==> src/rtl/fifo_ddr_burst_sched.sv <==
// fifo_ddr_burst_sched: drains the frame FIFO read port into fixed-length DDR
// write bursts. One command (addr/len) per burst, followed by BURST_LEN beats on
// a valid/ready data channel. Addresses are frame-relative and wrap at FRAME_BYTES.
//
// state  | meaning
// -------+-------------------------------------------------------------
// IDLE   | waiting for a full burst to be buffered in the FIFO
// CMD    | burst command presented, waiting for cmd_ready
// DATA   | reading the FIFO and streaming beats until the last is accepted
module fifo_ddr_burst_sched #(
    parameter int unsigned       DATA_W      = 128,
    parameter int unsigned       LEVEL_W     = 10,
    parameter int unsigned       BURST_LEN   = 16,
    parameter int unsigned       ADDR_W      = 28,
    parameter logic [ADDR_W-1:0] BASE_ADDR   = '0,
    parameter logic [ADDR_W-1:0] FRAME_BYTES = ADDR_W'(32'h0010_0000)
) (
    input  logic               clk,
    input  logic               rst_n,
    input  logic               frame_start,
    input  logic [LEVEL_W-1:0] fifo_rd_level,
    input  logic               fifo_rd_empty,
    output logic               fifo_rd_en,
    input  logic [DATA_W-1:0]  fifo_rd_data,
    output logic               cmd_valid,
    input  logic               cmd_ready,
    output logic [ADDR_W-1:0]  cmd_addr,
    output logic [7:0]         cmd_len,
    output logic               wdata_valid,
    input  logic               wdata_ready,
    output logic [DATA_W-1:0]  wdata,
    output logic               wdata_last,
    output logic               busy
);

    localparam int unsigned       CNT_W       = $clog2(BURST_LEN + 1);
    localparam logic [ADDR_W-1:0] BURST_BYTES = ADDR_W'(BURST_LEN * DATA_W / 8);
    localparam logic [ADDR_W-1:0] FRAME_END   = BASE_ADDR + FRAME_BYTES;
    localparam logic [7:0]        LAST_IDX    = 8'(BURST_LEN - 1);

    typedef enum logic [1:0] {
        S_IDLE = 2'd0,
        S_CMD  = 2'd1,
        S_DATA = 2'd2
    } state_t;

    state_t              state_q, state_d;
    logic                level_ok_q;
    logic                inflight_q;
    logic [1:0]          occ_q;
    logic                wr_ptr_q, rd_ptr_q;
    logic [DATA_W-1:0]   buf_q [2];
    logic [CNT_W-1:0]    rd_cnt_q;
    logic [7:0]          wr_cnt_q;
    logic [ADDR_W-1:0]   addr_q;
    logic                pend_q;

    logic                push, pop, burst_done, credit_ok;
    logic [ADDR_W-1:0]   addr_inc, addr_next;

    // Read data lands in the buffer the cycle after the FIFO read; a beat
    // leaving this cycle frees a slot so reads can sustain one per cycle.
    assign push       = inflight_q;
    assign pop        = (occ_q != 2'd0) & wdata_ready;
    assign burst_done = pop & (wr_cnt_q == LAST_IDX);
    assign credit_ok  = ({1'b0, occ_q} + {2'b00, inflight_q}) < (3'd2 + {2'b00, pop});

    assign addr_inc   = addr_q + BURST_BYTES;
    assign addr_next  = (addr_inc >= FRAME_END) ? BASE_ADDR : addr_inc;

    // State register.
    always_ff @(posedge clk or negedge rst_n) begin
        if (!rst_n) state_q <= S_IDLE;
        else        state_q <= state_d;
    end

    // Next-state logic.
    always_comb begin
        state_d = state_q;
        case (state_q)
            S_IDLE:  if (level_ok_q) state_d = S_CMD;
            S_CMD:   if (cmd_ready)  state_d = S_DATA;
            S_DATA:  if (burst_done) state_d = S_IDLE;
            default: state_d = S_IDLE;
        endcase
    end

    // Outputs decoded from the current state and the output buffer.
    always_comb begin
        busy        = (state_q != S_IDLE);
        cmd_valid   = (state_q == S_CMD);
        cmd_len     = (state_q == S_CMD) ? LAST_IDX : 8'd0;
        cmd_addr    = addr_q;
        fifo_rd_en  = (state_q == S_DATA) && (rd_cnt_q < CNT_W'(BURST_LEN))
                      && credit_ok && !fifo_rd_empty;
        wdata_valid = (occ_q != 2'd0);
        wdata       = buf_q[rd_ptr_q];
        wdata_last  = wdata_valid && (wr_cnt_q == LAST_IDX);
    end

    // Registered water-level compare; the burst only starts once it is seen.
    always_ff @(posedge clk or negedge rst_n) begin
        if (!rst_n) level_ok_q <= 1'b0;
        else        level_ok_q <= (fifo_rd_level >= LEVEL_W'(BURST_LEN));
    end

    // Read pipeline: in-flight flag, 2-entry buffer and per-burst counters.
    always_ff @(posedge clk or negedge rst_n) begin
        if (!rst_n) begin
            inflight_q <= 1'b0;
            occ_q      <= 2'd0;
            wr_ptr_q   <= 1'b0;
            rd_ptr_q   <= 1'b0;
            buf_q[0]   <= '0;
            buf_q[1]   <= '0;
            rd_cnt_q   <= '0;
            wr_cnt_q   <= 8'd0;
        end else begin
            inflight_q <= fifo_rd_en;
            if (push) begin
                buf_q[wr_ptr_q] <= fifo_rd_data;
                wr_ptr_q        <= ~wr_ptr_q;
            end
            if (pop) rd_ptr_q <= ~rd_ptr_q;
            case ({push, pop})
                2'b10:   occ_q <= occ_q + 2'd1;
                2'b01:   occ_q <= occ_q - 2'd1;
                default: occ_q <= occ_q;
            endcase
            if (state_q != S_DATA) rd_cnt_q <= '0;
            else if (fifo_rd_en)   rd_cnt_q <= rd_cnt_q + CNT_W'(1);
            if (pop) wr_cnt_q <= burst_done ? 8'd0 : wr_cnt_q + 8'd1;
        end
    end

    // Burst address: advance with wrap on completion; a frame restart seen
    // while busy is held and replaces the advance at the end of the burst.
    always_ff @(posedge clk or negedge rst_n) begin
        if (!rst_n) begin
            addr_q <= BASE_ADDR;
            pend_q <= 1'b0;
        end else if (burst_done) begin
            addr_q <= (frame_start || pend_q) ? BASE_ADDR : addr_next;
            pend_q <= 1'b0;
        end else if (frame_start) begin
            if (state_q == S_IDLE) addr_q <= BASE_ADDR;
            else                   pend_q <= 1'b1;
        end
    end

endmodule

==> config.mk <==
export PLATFORM = asap7
export DESIGN_NAME = fifo_ddr_burst_sched
export DESIGN_NICKNAME = d
export VERILOG_FILES = /design/src/rtl/fifo_ddr_burst_sched.sv
export SDC_FILE = /design/constraint.sdc
export NUM_CORES = 1
export LEC_CHECK = 0
export ABC_AREA = 1
export BUFFER_PORTS_ARGS = -buffer_cell BUFx4_ASAP7_75t_R
export CORE_MARGIN = 1
export CORE_UTILIZATION = 61
export CORNER = TC
export DETAILED_ROUTE_END_ITERATION = 8
export HOLD_SLACK_MARGIN = 10.0
export PLACE_DENSITY = 0.88
export SLEW_MARGIN = 10
export SYNTH_ARGS = -nofsm -noshare
export SYNTH_HDL_FRONTEND = slang
export SYNTH_SLANG_ARGS = --single-unit
export TNS_END_PERCENT = 10
==> constraint.sdc <==
# times in ps, capacitances in fF
create_clock -name clk -period 530 [get_ports clk]
set_clock_uncertainty 15 [all_clocks]
set_input_delay 106 -clock clk [delete_from_list [all_inputs] [get_ports clk]]
set_output_delay 106 -clock clk [all_outputs]
set_load 5 [all_outputs]
==> asap7_excerpts/config.mk <==
# Excerpt of asap7/config.mk
# A value set with ?= is a default, which the design's own settings replace.
export DONT_USE_CELLS          = *x1p*_ASAP7* *xp*_ASAP7*
export DONT_USE_CELLS          += SDF* ICG*
export MIN_ROUTING_LAYER       ?= M2
export MIN_CLK_ROUTING_LAYER   ?= M4
export MAX_ROUTING_LAYER       ?= M7
==> asap7_excerpts/tech.lef <==
# Excerpt of asap7/lef/asap7_tech_1x_201209.lef
LAYER M2
  TYPE ROUTING ;
  DIRECTION HORIZONTAL ;
  WIDTH 0.018 ;
  PITCH 0.045 0.036 ;
END M2
LAYER M3
  TYPE ROUTING ;
  DIRECTION VERTICAL ;
  PITCH 0.036 ;
  WIDTH 0.018 ;
END M3
LAYER M4
  TYPE ROUTING ;
  DIRECTION HORIZONTAL ;
  PITCH 0.048 ;
  WIDTH 0.024 ;
END M4
LAYER M5
  TYPE ROUTING ;
  DIRECTION VERTICAL ;
  PITCH 0.048 ;
  WIDTH 0.024 ;
END M5
LAYER M6
  TYPE ROUTING ;
  DIRECTION HORIZONTAL ;
  PITCH 0.064 ;
  WIDTH 0.032 ;
END M6
LAYER M7
  TYPE ROUTING ;
  DIRECTION VERTICAL ;
  PITCH 0.064 ;
  WIDTH 0.032 ;
  TYPE ROUTING ;
  DIRECTION VERTICAL ;
END M7
# Excerpt of asap7/lef/asap7sc7p5t_28_R_1x_220121a.lef
SITE asap7sc7p5t
  CLASS CORE ;
  SIZE 0.054 BY 0.270 ;
END asap7sc7p5t
==> asap7_excerpts/setRC.tcl <==
# Excerpt of asap7/setRC.tcl
# Resistance in kohm and capacitance in fF, per um of wire. Final timing uses extracted values instead.
set_layer_rc -layer M2 -resistance 4.62311E-02 -capacitance 1.84542E-01
set_layer_rc -layer M3 -resistance 3.63251E-02 -capacitance 1.53955E-01
set_layer_rc -layer M4 -resistance 2.03083E-02 -capacitance 1.89434E-01
set_layer_rc -layer M5 -resistance 1.93005E-02 -capacitance 1.71593E-01
set_layer_rc -layer M6 -resistance 1.18619E-02 -capacitance 1.76146E-01
set_layer_rc -layer M7 -resistance 1.25311E-02 -capacitance 1.47030E-01
set_wire_rc -signal -resistance 3.23151E-02 -capacitance 1.73323E-01
set_wire_rc -clock -resistance 5.13971E-02 -capacitance 1.44549E-01
==> asap7_excerpts/cells.lib <==
/* Excerpt of the cell library that the flow read, with its values unchanged. Cells: for some kinds
   of gate, the type with the most total area after synthesis of run 1. Some cells of the worst
   setup path after layout of run 1 are included. Some of that path's arcs have their delay table,
   with only the index points near the path's slews and loads. Units and nominal conditions, the
   same in each file, are given once. Everything else is left out. */
/* asap7/lib/NLDM/asap7sc7p5t_AO_RVT_TT_nldm_211120.lib.gz */
library (asap7sc7p5t_AO_RVT_TT_nldm_211120) {
  delay_model : table_lookup;
  capacitive_load_unit (1,ff);
  leakage_power_unit : "1pW";
  time_unit : "1ps";
  voltage_unit : "1V";
  input_threshold_pct_fall : 50;
  input_threshold_pct_rise : 50;
  nom_temperature : 25;
  nom_voltage : 0.7;
  output_threshold_pct_fall : 50;
  output_threshold_pct_rise : 50;
  slew_lower_threshold_pct_fall : 10;
  slew_lower_threshold_pct_rise : 10;
  slew_upper_threshold_pct_fall : 90;
  slew_upper_threshold_pct_rise : 90;
  operating_conditions (PVT_0P7V_25C) {
    process : 1;
    temperature : 25;
    voltage : 0.7;
  }
  lu_table_template (delay_template_7x7_x1) {
    variable_1 : input_net_transition;
    variable_2 : total_output_net_capacitance;
  }
  cell (AO21x1_ASAP7_75t_R) {
    area : 0.08748;
    leakage_power () {
      value : 121.333;
    }
    pin (Y) {
      direction : output;
      function : "(A1 * A2) + (B)";
    }
    pin (A1) {
      direction : input;
      capacitance : 0.556025;
    }
    pin (A2) {
      direction : input;
      capacitance : 0.57002;
    }
    pin (B) {
      direction : input;
      capacitance : 0.570737;
    }
  }
  cell (AOI21x1_ASAP7_75t_R) {
    area : 0.11664;
    pin (Y) {
      direction : output;
      function : "(!A1 * !B) + (!A2 * !B)";
      timing () {
        related_pin : "A2";
        timing_sense : negative_unate;
        timing_type : combinational;
        cell_fall (delay_template_7x7_x1) {
          index_1 ("20, 40, 80");
          index_2 ("1.44, 2.88, 5.76");
          values ( \
            "13.3614, 17.7008, 25.9404", \
            "16.7794, 21.8327, 30.7354", \
            "21.5903, 27.9274, 38.5339" \
          );
        }
      }
    }
    pin (A1) {
      direction : input;
      capacitance : 1.11252;
    }
    pin (A2) {
      direction : input;
      capacitance : 0.963289;
    }
    pin (B) {
      direction : input;
      capacitance : 1.13437;
    }
  }
}
/* asap7/lib/NLDM/asap7sc7p5t_INVBUF_RVT_TT_nldm_220122.lib.gz */
library (asap7sc7p5t_INVBUF_RVT_TT_nldm_211120) {
  lu_table_template (delay_template_7x7_x1) {
    variable_1 : input_net_transition;
    variable_2 : total_output_net_capacitance;
  }
  cell (BUFx4_ASAP7_75t_R) {
    area : 0.10206;
    pin (Y) {
      direction : output;
      function : "A";
      timing () {
        related_pin : "A";
        timing_sense : positive_unate;
        timing_type : combinational;
        cell_rise (delay_template_7x7_x1) {
          index_1 ("40, 80");
          index_2 ("2.88, 5.76, 11.52");
          values ( \
            "35.6106, 39.4194, 45.9622", \
            "45.6689, 49.6695, 56.3117" \
          );
        }
      }
    }
    pin (A) {
      direction : input;
      capacitance : 0.538751;
    }
  }
}
/* asap7/lib/NLDM/asap7sc7p5t_SEQ_RVT_TT_nldm_220123.lib */
library (asap7sc7p5t_SEQ_RVT_TT_nldm_220123) {
  lu_table_template (delay_template_7x7) {
    variable_1 : input_net_transition;
    variable_2 : total_output_net_capacitance;
  }
  cell (DFFASRHQNx1_ASAP7_75t_R) {
    area : 0.37908;
    leakage_power () {
      value : 288.555;
    }
    pin (QN) {
      direction : output;
      function : "IQN";
      timing () {
        related_pin : "CLK";
        timing_sense : non_unate;
        timing_type : rising_edge;
        cell_fall (delay_template_7x7) {
          index_1 ("10, 20");
          index_2 ("2.88, 5.76, 11.52, 23.04");
          values ( \
            "68.9454, 82.3745, 103.994, 142.767", \
            "72.3062, 85.7377, 107.359, 146.133" \
          );
        }
      }
    }
    pin (CLK) {
      direction : input;
      capacitance : 0.462899;
    }
    pin (D) {
      direction : input;
      capacitance : 0.561679;
    }
    pin (RESETN) {
      direction : input;
      capacitance : 0.73979;
    }
    pin (SETN) {
      direction : input;
      capacitance : 1.07945;
    }
    ff (IQN,IQNN) {
      clear : "!SETN";
      clocked_on : "CLK";
      next_state : "!D";
      preset : "!RESETN";
    }
  }
}
/* asap7/lib/NLDM/asap7sc7p5t_SIMPLE_RVT_TT_nldm_211120.lib.gz */
library (asap7sc7p5t_SIMPLE_RVT_TT_nldm_211120) {
  lu_table_template (delay_template_7x7_x1) {
    variable_1 : input_net_transition;
    variable_2 : total_output_net_capacitance;
  }
  cell (NAND2x2_ASAP7_75t_R) {
    area : 0.1458;
    pin (Y) {
      direction : output;
      function : "(!A) + (!B)";
      timing () {
        related_pin : "A";
        timing_sense : negative_unate;
        timing_type : combinational;
        cell_rise (delay_template_7x7_x1) {
          index_1 ("40, 80");
          index_2 ("1.44, 2.88, 5.76");
          values ( \
            "21.1904, 25.2834, 32.0861", \
            "28.903, 34.6813, 43.8463" \
          );
        }
      }
      timing () {
        related_pin : "B";
        timing_sense : negative_unate;
        timing_type : combinational;
        cell_fall (delay_template_7x7_x1) {
          index_1 ("10, 20, 40, 80");
          index_2 ("5.76, 11.52, 23.04");
          values ( \
            "14.6821, 22.9604, 39.4887", \
            "17.8812, 26.0806, 42.7069", \
            "23.338, 32.9277, 49.4609", \
            "30.1308, 43.3229, 62.8955" \
          );
        }
      }
    }
    pin (A) {
      direction : input;
      capacitance : 1.92205;
    }
    pin (B) {
      direction : input;
      capacitance : 2.03952;
    }
  }
  cell (NOR2x1_ASAP7_75t_R) {
    area : 0.08748;
    leakage_power () {
      value : 82.0628;
    }
    pin (Y) {
      direction : output;
      function : "(!A * !B)";
    }
    pin (A) {
      direction : input;
      capacitance : 1.00136;
    }
    pin (B) {
      direction : input;
      capacitance : 1.01718;
    }
  }
  cell (NOR2x2_ASAP7_75t_R) {
    area : 0.1458;
    pin (Y) {
      direction : output;
      function : "(!A * !B)";
      timing () {
        related_pin : "A";
        timing_sense : negative_unate;
        timing_type : combinational;
        cell_rise (delay_template_7x7_x1) {
          index_1 ("20, 40");
          index_2 ("5.76, 11.52");
          values ( \
            "22.3175, 33.6461", \
            "27.1956, 38.9716" \
          );
        }
      }
    }
    pin (A) {
      direction : input;
      capacitance : 1.93079;
    }
    pin (B) {
      direction : input;
      capacitance : 2.05083;
    }
  }
}
# == Word-level counts from Yosys, hierarchy flattened ==
# Cells that the tools add are included.
# op_classes
n_addsub,7
n_reduce_logical,17
order_cmp,7
eq_ne,10
muxes,23
n_bitwise,6
# ops
op,count
128-bit 2-to-1 mux,4
256-bit bitwise mux,1
28-bit 2-to-1 mux,5
128-bit demux with 1-bit select,1
"28-bit by 9-bit adder with 28-bit output, second input constant",1
"28-bit by 21-bit greater-or-equal comparator with 1-bit output, second input constant",1
2-bit nonzero test,6
"10-bit by 5-bit greater-or-equal comparator with 1-bit output, second input constant",1
5-bit 2-to-1 mux,2
"8-bit by 1-bit adder with 8-bit output, second input constant",1
"8-bit by 4-bit equality test with 1-bit output, second input constant",1
8-bit 2-to-1 mux,1
"2-bit inequality test, second input constant",4
2-bit 2-to-1 mux,3
2-bit one-hot mux with 3 select lines,1
"5-bit by 1-bit adder with 5-bit output, second input constant",1
1-bit logical AND,5
"5-bit less-than comparator, second input constant",1
"2-bit by 1-bit equality test with 1-bit output, second input constant",2
"2-bit equality test, second input constant",2
"2-bit greater-or-equal comparator, second input constant",2
4-bit 2-to-1 mux,1
1-bit NOT with 2-bit output,2
2-bit one-hot mux with 2 select lines,1
other kinds (15),20
# word_totals
word_cells,82
output_inout_bits,169
ff_bits,306

# == Depth between registers and ports, before layout ==
# Gate-level depths: netlist of run 1.
# logic_depth
depth_word,8
mapped_depth,9
ltp_nobuf,8

# == Worst setup path after synthesis of run 1 ==
# OpenSTA, ideal clock, no wires.
# synth_timing
path_kind,register to output
startpoint,register occ_q[0]
endpoint,output fifo_rd_en
path_slack_ps,180.9
path_stages_with_launch,6
t_required_ps,409.0
t_arrival_ps,228.1
cell_sequence,DFFASRHQNx1 -> NAND2x2 -> NAND2x2 -> NAND2x1 -> AOI21x1 -> NOR2x2
# synth_via
elab_chain_cells,6
elab_cells_between_ends,7
cone_classes,add/sub (2); order compare (1); bitwise (1); reduce/logical (3)
# synth_lines
item,line,rtl
from (decl),50,logic [1:0] occ_q;
from (signal assigned),126,2'b10: occ_q <= occ_q + 2'd1;
from (signal assigned),127,2'b01: occ_q <= occ_q - 2'd1;
from (signal assigned),128,default: occ_q <= occ_q;
2-bit nonzero test,--,
via wdata_valid,29,"output logic wdata_valid,"
1-bit bitwise AND,64,assign pop = (occ_q != 2'd0) & wdata_ready;
2-bit by 1-bit adder with 3-bit output,66,"assign credit_ok = ({1'b0, occ_q} + {2'b00, inflight_q}) < (3'd2 + {2'b00, pop});"
3-bit less-than comparator,66,
1-bit logical AND (2 in a row),95,&& credit_ok && !fifo_rd_empty;
to (decl),23,"output logic fifo_rd_en,"
# The timed path passes the listed nets, and every way through them passes these cells.

# == Worst setup path in the final report of run 1 ==
# layout_timing
startpoint,register occ_q[1]
endpoint,output fifo_rd_en
# layout_via
elab_chain_cells,6
elab_cells_between_ends,7
cone_classes,add/sub (2); order compare (1); bitwise (1); reduce/logical (3)
# layout_lines
item,line
2-bit nonzero test,64
1-bit bitwise AND,64
2-bit by 1-bit adder with 3-bit output,66
3-bit less-than comparator *,66
1-bit logical AND * (2 in a row),95
# Mark *: on every way between the ends. The rest lies on a longest branch, timed or not.

# == The excerpt's cells in the synthesized netlist of run 1 ==
# synth_cells_by_type
cell_type,count,area_um2
DFFASRHQNx1,290,109.933
AO21x1,388,33.942
NOR2x1,273,23.882
AOI21x1,5,0.583
NOR2x2,4,0.583
NAND2x2,3,0.437
types not in the excerpt (22),521,40.051
all cells,1484,209.413

# == Cell delays on the worst setup path of the routed design of run 1 ==
# Extracted parasitics: loads include the wires, and delays are computed at the effective capacitance, not at the whole load.
# layout_path_start
path_kind,register to output
launch_clk_at_ps,91.2
# layout_arcs
cell_type,pins,edge_in_out,wire_delay_in_ps,input_transition_ps,load_fF,arc_delay_ps
DFFASRHQNx1,CLK->QN,rise->fall,0.0,15.1,6.81,87.5
NAND2x2,A->Y,fall->rise,1.0,65.7,4.25,35.0
NAND2x2,B->Y,rise->fall,0.8,38.6,11.32,30.7
NAND2x1,B->Y,fall->rise,2.9,46.4,2.12,27.4
AOI21x1,A2->Y,rise->fall,0.1,36.1,2.70,20.3
NOR2x2,A->Y,fall->rise,0.2,35.9,8.61,31.6
BUFx4,A->Y,rise->rise,0.3,46.0,5.68,40.4
# layout_path_end
t_arrival_ps,370.5
t_required_ps,409.0
path_slack_ps,38.5

==> results.toml, run 1 <==
[run_status]
status = "complete, no violations"

[timing]
maxSlewHeadroom = 0.0666
setup_violations = 0
hold_viol = 0
finalCritPeriodShare = 0.927
holdWs_ps = 26.3
slew_violations = 0
timing.fmax_mhz = 2030
tns_ps = 0
rsz0062_at_grt = "false"
tightest_slew_ps = 299
post-route-min-period_ps = 491
final.setup.worst_slack_ps = 38.5

[detailed_routing]
wl_m4_um = 651
wl_um = 4470
drc_errors = 0
drtIter0Drc = 457
dr.pass1.iters = 4
wl_per_cell_um = 2.06
vias = 15033
drt-m2-wl_um = 1360
drtAntennaViolNets = 0
wl_m3_um = 2220
dr.max_layer_used = "M5"
vias_per_cell = 6.91

[power_and_ir_drop]
ir_drop_v = 0.00419
p_leak_nw = 183
power.total_mw = 3.38
p_per_area_nw_per_um2 = 13100

[cts]
root_buffer = "BUFx4"
cts_hold_buf = 2
post-cts-setup-buffer-count = 0
htreeDepth = 2
cts_sinks = 290
clk_pin_slew_ps = 15
clockBufferDepth = 3
cts_resized = 0
cts_buffers = 35
insertion_delay_ps = 92
cts_tree = "built"

[synthesis]
yosysWarnings = 1
synth_area_um2 = 209
syn_inst = 1484
ys_ff_latch = 290
yosysSeqAreaShare = 0.525
avgSynthCellArea_um2 = 0.141
synthDistinctLibCells = 28

[min_path]
hp-class = "input port to flip-flop"
whs_path_depth = 2
hold_start = "fifo_rd_data[37]"
hold_end = "buf_q[37]$_DFFE_PN0P_"

[setup_path]
path_common_cell = "NAND2x2"
endpoint_kind = "primary output"
crit_path_top_delay_cell = "DFFASRHQNx1"
worst_ep_required_time_ps = 409
cp_max_fo = 9
crit_start = "occ_q[1]$_DFFE_PN0P_"
crit_chain = "NAND2x2 > NAND2x2 > NAND2x1 > AOI21x1 > NOR2x2 > BUFx4"
cp.arrival_ps = 370
cp_slowest_stage_delay_ps = 88
timing.rr.start = "inflight_q$_DFF_PN0_"
r2r-end = "buf_q[188]$_DFFE_PN0P_"
setup.worst_path.class = "flip-flop to primary output"
timing.reg2reg.setup_slack_ps = 153
r2r_cells = 4
worst_setup_path_start_kind = "flip-flop"

[placed_design]
place_congestion = 0.592
dp_hpwl_um = 3020
io_buffers = 288
pre_cts_ws_ps = 123

[die]
die_h_um = 20.5
dieArea_um2 = 421
std_cell_rows = 68
core_um2 = 339
die_w_um = 20.5
initial_core_util = 0.618
io_pins = 313

[global_routing]
grt_pass1_wl_um = 7090
grt_max_degree = 131
track_usage = 0.126
grt_pass1_vias = 14133
grt_overflow_total = 0

[cells_and_area]
drive_gt1_frac = 0.203
nFillCells = 1659
nets = 2159
syn_to_final_growth_pct = 23.5
antennaDiodeCount = 0
fin_util = 0.763
regArea_um2 = 110
multiInputGateArea_um2 = 82.6

[run]
max-cap-violations = 0
[state kept, by name (all words and copies together) (netlist names)]
name	flops
wr_cnt_q	8
pend_q	1
occ_q	2
rd_ptr_q	1
level_ok_q	1
cmd_addr	12
state_q	2
wr_ptr_q	1
inflight_q	1
buf_q	256
rd_cnt_q	5
[worst max-delay path: cells and delay by family, from the launching register on]
family | cells | cell delay (ps)
AO/OA/AOI/OAI | 1 | 20
flip-flops | 1 | 88
AND/OR/NAND/NOR | 4 | 125
buffers and inverters | 1 | 40
[metal layers]
metal	up-vias	track usage
M1	5505	-
M7	-	0
M5	0	0.0443
M2	8037	0.282
M3	1264	0.252
M4	227	0.0443
M6	0	0
[stage by stage]
| stage | cells | area (µm²) |
|---|---|---|
| final | 2174 | 259 |
| after CTS | 2172 | 258 |
| after global routing | 2174 | 259 |
| after global placement | 2110 | 249 |
| after detailed placement | 2110 | 249 |
| after floorplan | 1792 | 223 |
[kinds of logic after synthesis]
family	share of synthesized area
and+or+nand+nor	0.200
other	0.000418
xor gates and xnor gates	0.0184
AOI/OAI and AO/OA	0.176
buffers and inverters	0.0800
DFF	0.525
[cells in the final DEF (no fill, tap or decap), types with 4 or more instances in the layout]
cell,Yosys,routed
NOR2x1,273,273
BUFx6f,2,10
BUFx2,123,18
NAND3x1,6,6
TIEHIx1,1,290
NAND2x1,29,29
INVx1,162,161
AO21x1,388,388
BUFx4,0,292
AND4x1,4,4
AOI21x1,5,5
BUFx8,0,40
XOR2x2,20,20
TIELOx1,1,20
NOR2x2,4,4
OAI21x1,17,17
BUFx3,0,9
XNOR2x2,4,4
DFFASRHQNx1,290,290
AND3x1,136,136
[layout make-up]
cell class | instances | area share
sequential | 290 | 0.425
multi-input combinational | 902 | 0.320
timing repair buffer | 312 | 0.126
tie | 310 | 0.0524
clock buffer | 60 | 0.0334
inverter | 164 | 0.0281
tap | 136 | 0.0153
[synthesized netlist by cell type]
cell         instances  share of area
AND3x4               1        0.00097
OAI21x1             17         0.0095
AND2x2               3         0.0013
AO21x1             388           0.16
NAND2x1             29          0.012
INVx3                2        0.00070
TIELOx1              1        0.00021
DFFASRHQNx1        290           0.52
XNOR2x2              4         0.0031
OR4x1                2        0.00097
OA21x2               2        0.00097
AND2x4               1        0.00070
NOR2x1             273           0.11
TIEHIx1              1        0.00021
NAND3x1              6         0.0046
AOI21x1              5         0.0028
NOR3x1               2         0.0015
OAI22x1              1        0.00070
XOR2x2              20          0.015
NAND2x2              3         0.0021
BUFx6f               2         0.0014
AND3x1             136          0.057
AND4x1               4         0.0019
BUFx12f              1         0.0013
NOR2x2               4         0.0028
OR3x1                1        0.00042
INVx1              162          0.034
BUFx2              123          0.043
[power by group]
group | internal, mW | switching [mW] | total [mW] | leakage [nW]
sequential | 0.961 | 0.159 | 1.12 | 47.0
clock | 0.299 | 0.220 | 0.519 | 11.2
combinational | 0.760 | 0.977 | 1.74 | 125
[how the worst max path moves through the flow]
stage / end / slack (ps) / cells past startpoint
floorplan: fifo_rd_en / 181 / 5
global placement: fifo_rd_en / 125 / 6
detailed placement: fifo_rd_en / 123 / 6
CTS: fifo_rd_en / 37 / 6
global route: fifo_rd_en / 25 / 6
finish: fifo_rd_en / 39 / 6
(Power assumes the default switching activity.)
==> run 2: changes to the inputs <==
ABC_AREA = default   (was 1)
==> run 2 against run 1 <==
  * Non-clock buffer count fell by 2
  * Combinational power rose by 18%
  * Via count fell by 5.1%
  * Design area fell by 1.3%
  * Sequential power rose by 9%
  * Total power rose by 12%
  * Synthesized cell count fell by 3.5%
  * Die area fell by 1.6%
  * Core utilization rose by 0.81 points
  * Sequential share of layout area rose by 0.56 points
  * Worst hold slack got worse by 3.1 ps
  * Largest power group unchanged
==> results.toml, run 2 <==
[global_routing]
grt_pass1_vias = 13698
grt_overflow_total = 0
grt_pass1_wl_um = 6710
track_usage = 0.123
grt_max_degree = 127

[setup_path]
cp_max_fo = 53
worst_setup_path_start_kind = "flip-flop"
worst_ep_required_time_ps = 409
crit_chain = "BUFx6f > NAND2x1 > OA21x2 > BUFx4"
setup.worst_path.class = "flip-flop to primary output"
worst-path-buf-inv = 2
critPathTopFamily = "flip-flops"
cp_slowest_stage_delay_ps = 104
cp.arrival_ps = 374
endpoint_kind = "primary output"
crit_path_top_delay_cell = "DFFASRHQNx1"

[cts]
insertion_delay_ps = 93
clockBufferDepth = 3
cts_sinks = 290
cts_tree = "built"
cts_buffers = 36
post-cts-setup-buffer-count = 0
clk_pin_slew_ps = 15
cts_hold_buf = 0
htreeDepth = 2
cts_resized = 0
root_buffer = "BUFx4"

[synthesis]
ys_ff_latch = 290
netlist.top_cell.by_area = "DFFASRHQNx1"
synth_area_um2 = 206
synthDistinctLibCells = 32
syn_inst = 1432
yosysMostFrequentCell = "DFFASRHQNx1"
synthTopCellsByCount = "DFFASRHQNx1, AO21x1, INVx1"
synth_top_cell_area_share = 0.535
synth_area_leaders = "DFFASRHQNx1, AO21x1, OA21x2, NOR2x1, AND2x2"
yosysWarnings = 1
synth_flop_cell = "DFFASRHQNx1"
async_reset_ff_frac = 1.00
yosysSeqAreaShare = 0.535
avgSynthCellArea_um2 = 0.144

[placed_design]
placed_cell_area_um2 = 247
dp_hpwl_um = 2940
place_congestion = 0.583
io_buffers = 288

[run]
max-cap-violations = 0

[cells_and_area]
nFillCells = 1603
final_common_cell = "BUFx4"
largest_reg_flops = 256
syn_to_final_growth_pct = 24.1
regArea_um2 = 110
nets = 2121
largest_register = "buf_q"
drive_gt1_frac = 0.334
antennaDiodeCount = 0
fin_util = 0.771
mostFrequentLayoutCells = "BUFx4, DFFASRHQNx1, TIEHIx1, AO21x1, INVx1"
final_area_um2 = 255
multiInputGateArea_um2 = 80.8

[power_and_ir_drop]
power.total_mw = 3.78
p_per_area_nw_per_um2 = 14800
ir_drop_v = 0.00437
p_leak_nw = 180

[timing]
tns_ps = 0
timing.fmax_mhz = 2020
tightest_slew_ps = 277
maxSlewHeadroom = 0.133
rsz0062_at_grt = "false"
post-route-min-period_ps = 495
slew_violations = 0
setup_violations = 0
finalCritPeriodShare = 0.933
hold_viol = 0

[detailed_routing]
drtIter0Drc = 305
wl_um = 4210
wl_per_cell_um = 1.98
dr.pass1.iters = 7
vias = 14262
vias_per_cell = 6.69
drc_errors = 0
drtAntennaViolNets = 0

[die]
io_pins = 313
std_cell_rows = 67
initial_core_util = 0.621
core_um2 = 331
dieArea_um2 = 415
die_h_um = 20.4
die_w_um = 20.4

[min_path]
hp-class = "input port to async pin"

[run_status]
status = "complete, no violations"
-- run 2: cell count changes in the layout (fill, tap and decap cells not counted), sizes merged, moves of 7 or more --
cell   previous run  this run
AO21            388       263
NOR2            277       136
NAND2            32       135
OA21              2       134
AND3            137         8
OA211             0         7
XOR2             20         4
OR3               1        11
AND2              4       136
INV             164       152
-- run 2: worst paths after layout --
path                                          end  cells past startpoint                  from  slack [ps]
setup / recovery                       wdata[125]                      4  rd_ptr_q$_DFFE_PN0P_          35
hold / removal             buf_q[117]$_DFFE_PN0P_                      2                 rst_n          23
setup reg to reg           buf_q[142]$_DFFE_PN0P_                      5  inflight_q$_DFF_PN0_         148
hold reg to reg            state_q[0]$_DFFE_PN0P_                      1  level_ok_q$_DFF_PN0_          39
max in group asynchronous  buf_q[173]$_DFFE_PN0P_                      3                 rst_n         292
min in group clk           buf_q[218]$_DFFE_PN0P_                      2      fifo_rd_data[90]          26
-- run 2: logic make-up after synthesis --
kind of cell | synth area share
and+or+nand+nor | 0.191
AOI/OAI and AO/OA | 0.193
DFF | 0.535
buffers and inverters | 0.0722
xor gates and xnor gates | 0.00858
other | 0.000425
-- run 2: worst reg2reg max path, stage delays in order, from the launching register on --
cell and delay (ps):
DFFASRHQNx1 98, INVx1 23, AND2x2 68, BUFx10 57
NOR2x1 83, AO21x1 28
-- run 2: per-stage QoR --
stage	std cells	hold WS, ps	worst slack, ps
3_5_place_dp	2072	39.3	142
5_1_grt	2132	19.9	24.9
4_1_cts	2131	16.8	39.7
2_1_floorplan	1740	37.0	203
3_3_place_gp	2072	37.2	142
6_report	2132	23.3	35.4
-- run 2: final cells by class --
type | count | share of cell area
Clock buffer | 59 | 0.0323
Inverter | 152 | 0.0261
Multi-Input combinational cell | 877 | 0.316
Sequential cell | 290 | 0.431
Tap cell | 134 | 0.0153
Tie cell | 310 | 0.0531
Timing Repair Buffer | 310 | 0.126
-- run 2: per-layer routing --
metal | track usage | vias to the layer above | wire [µm]
M3 | 0.244 | 1056 | 2010
M5 | 0.0430 | 2 | 242
M7 | 0 | - | 0
M4 | 0.0443 | 206 | 602
M6 | 0 | 0 | 0
M2 | 0.278 | 7685 | 1350
M1 | - | 5313 | -
-- run 2: where the power goes --
| part | internal (mW) | leakage (nW) | switching [mW] |
|---|---|---|---|
| Clock | 0.284 | 10.7 | 0.217 |
| Sequential | 1.03 | 48.0 | 0.189 |
| Combinational | 0.992 | 121 | 1.07 |
| Total | 2.30 | 180 | 1.48 |
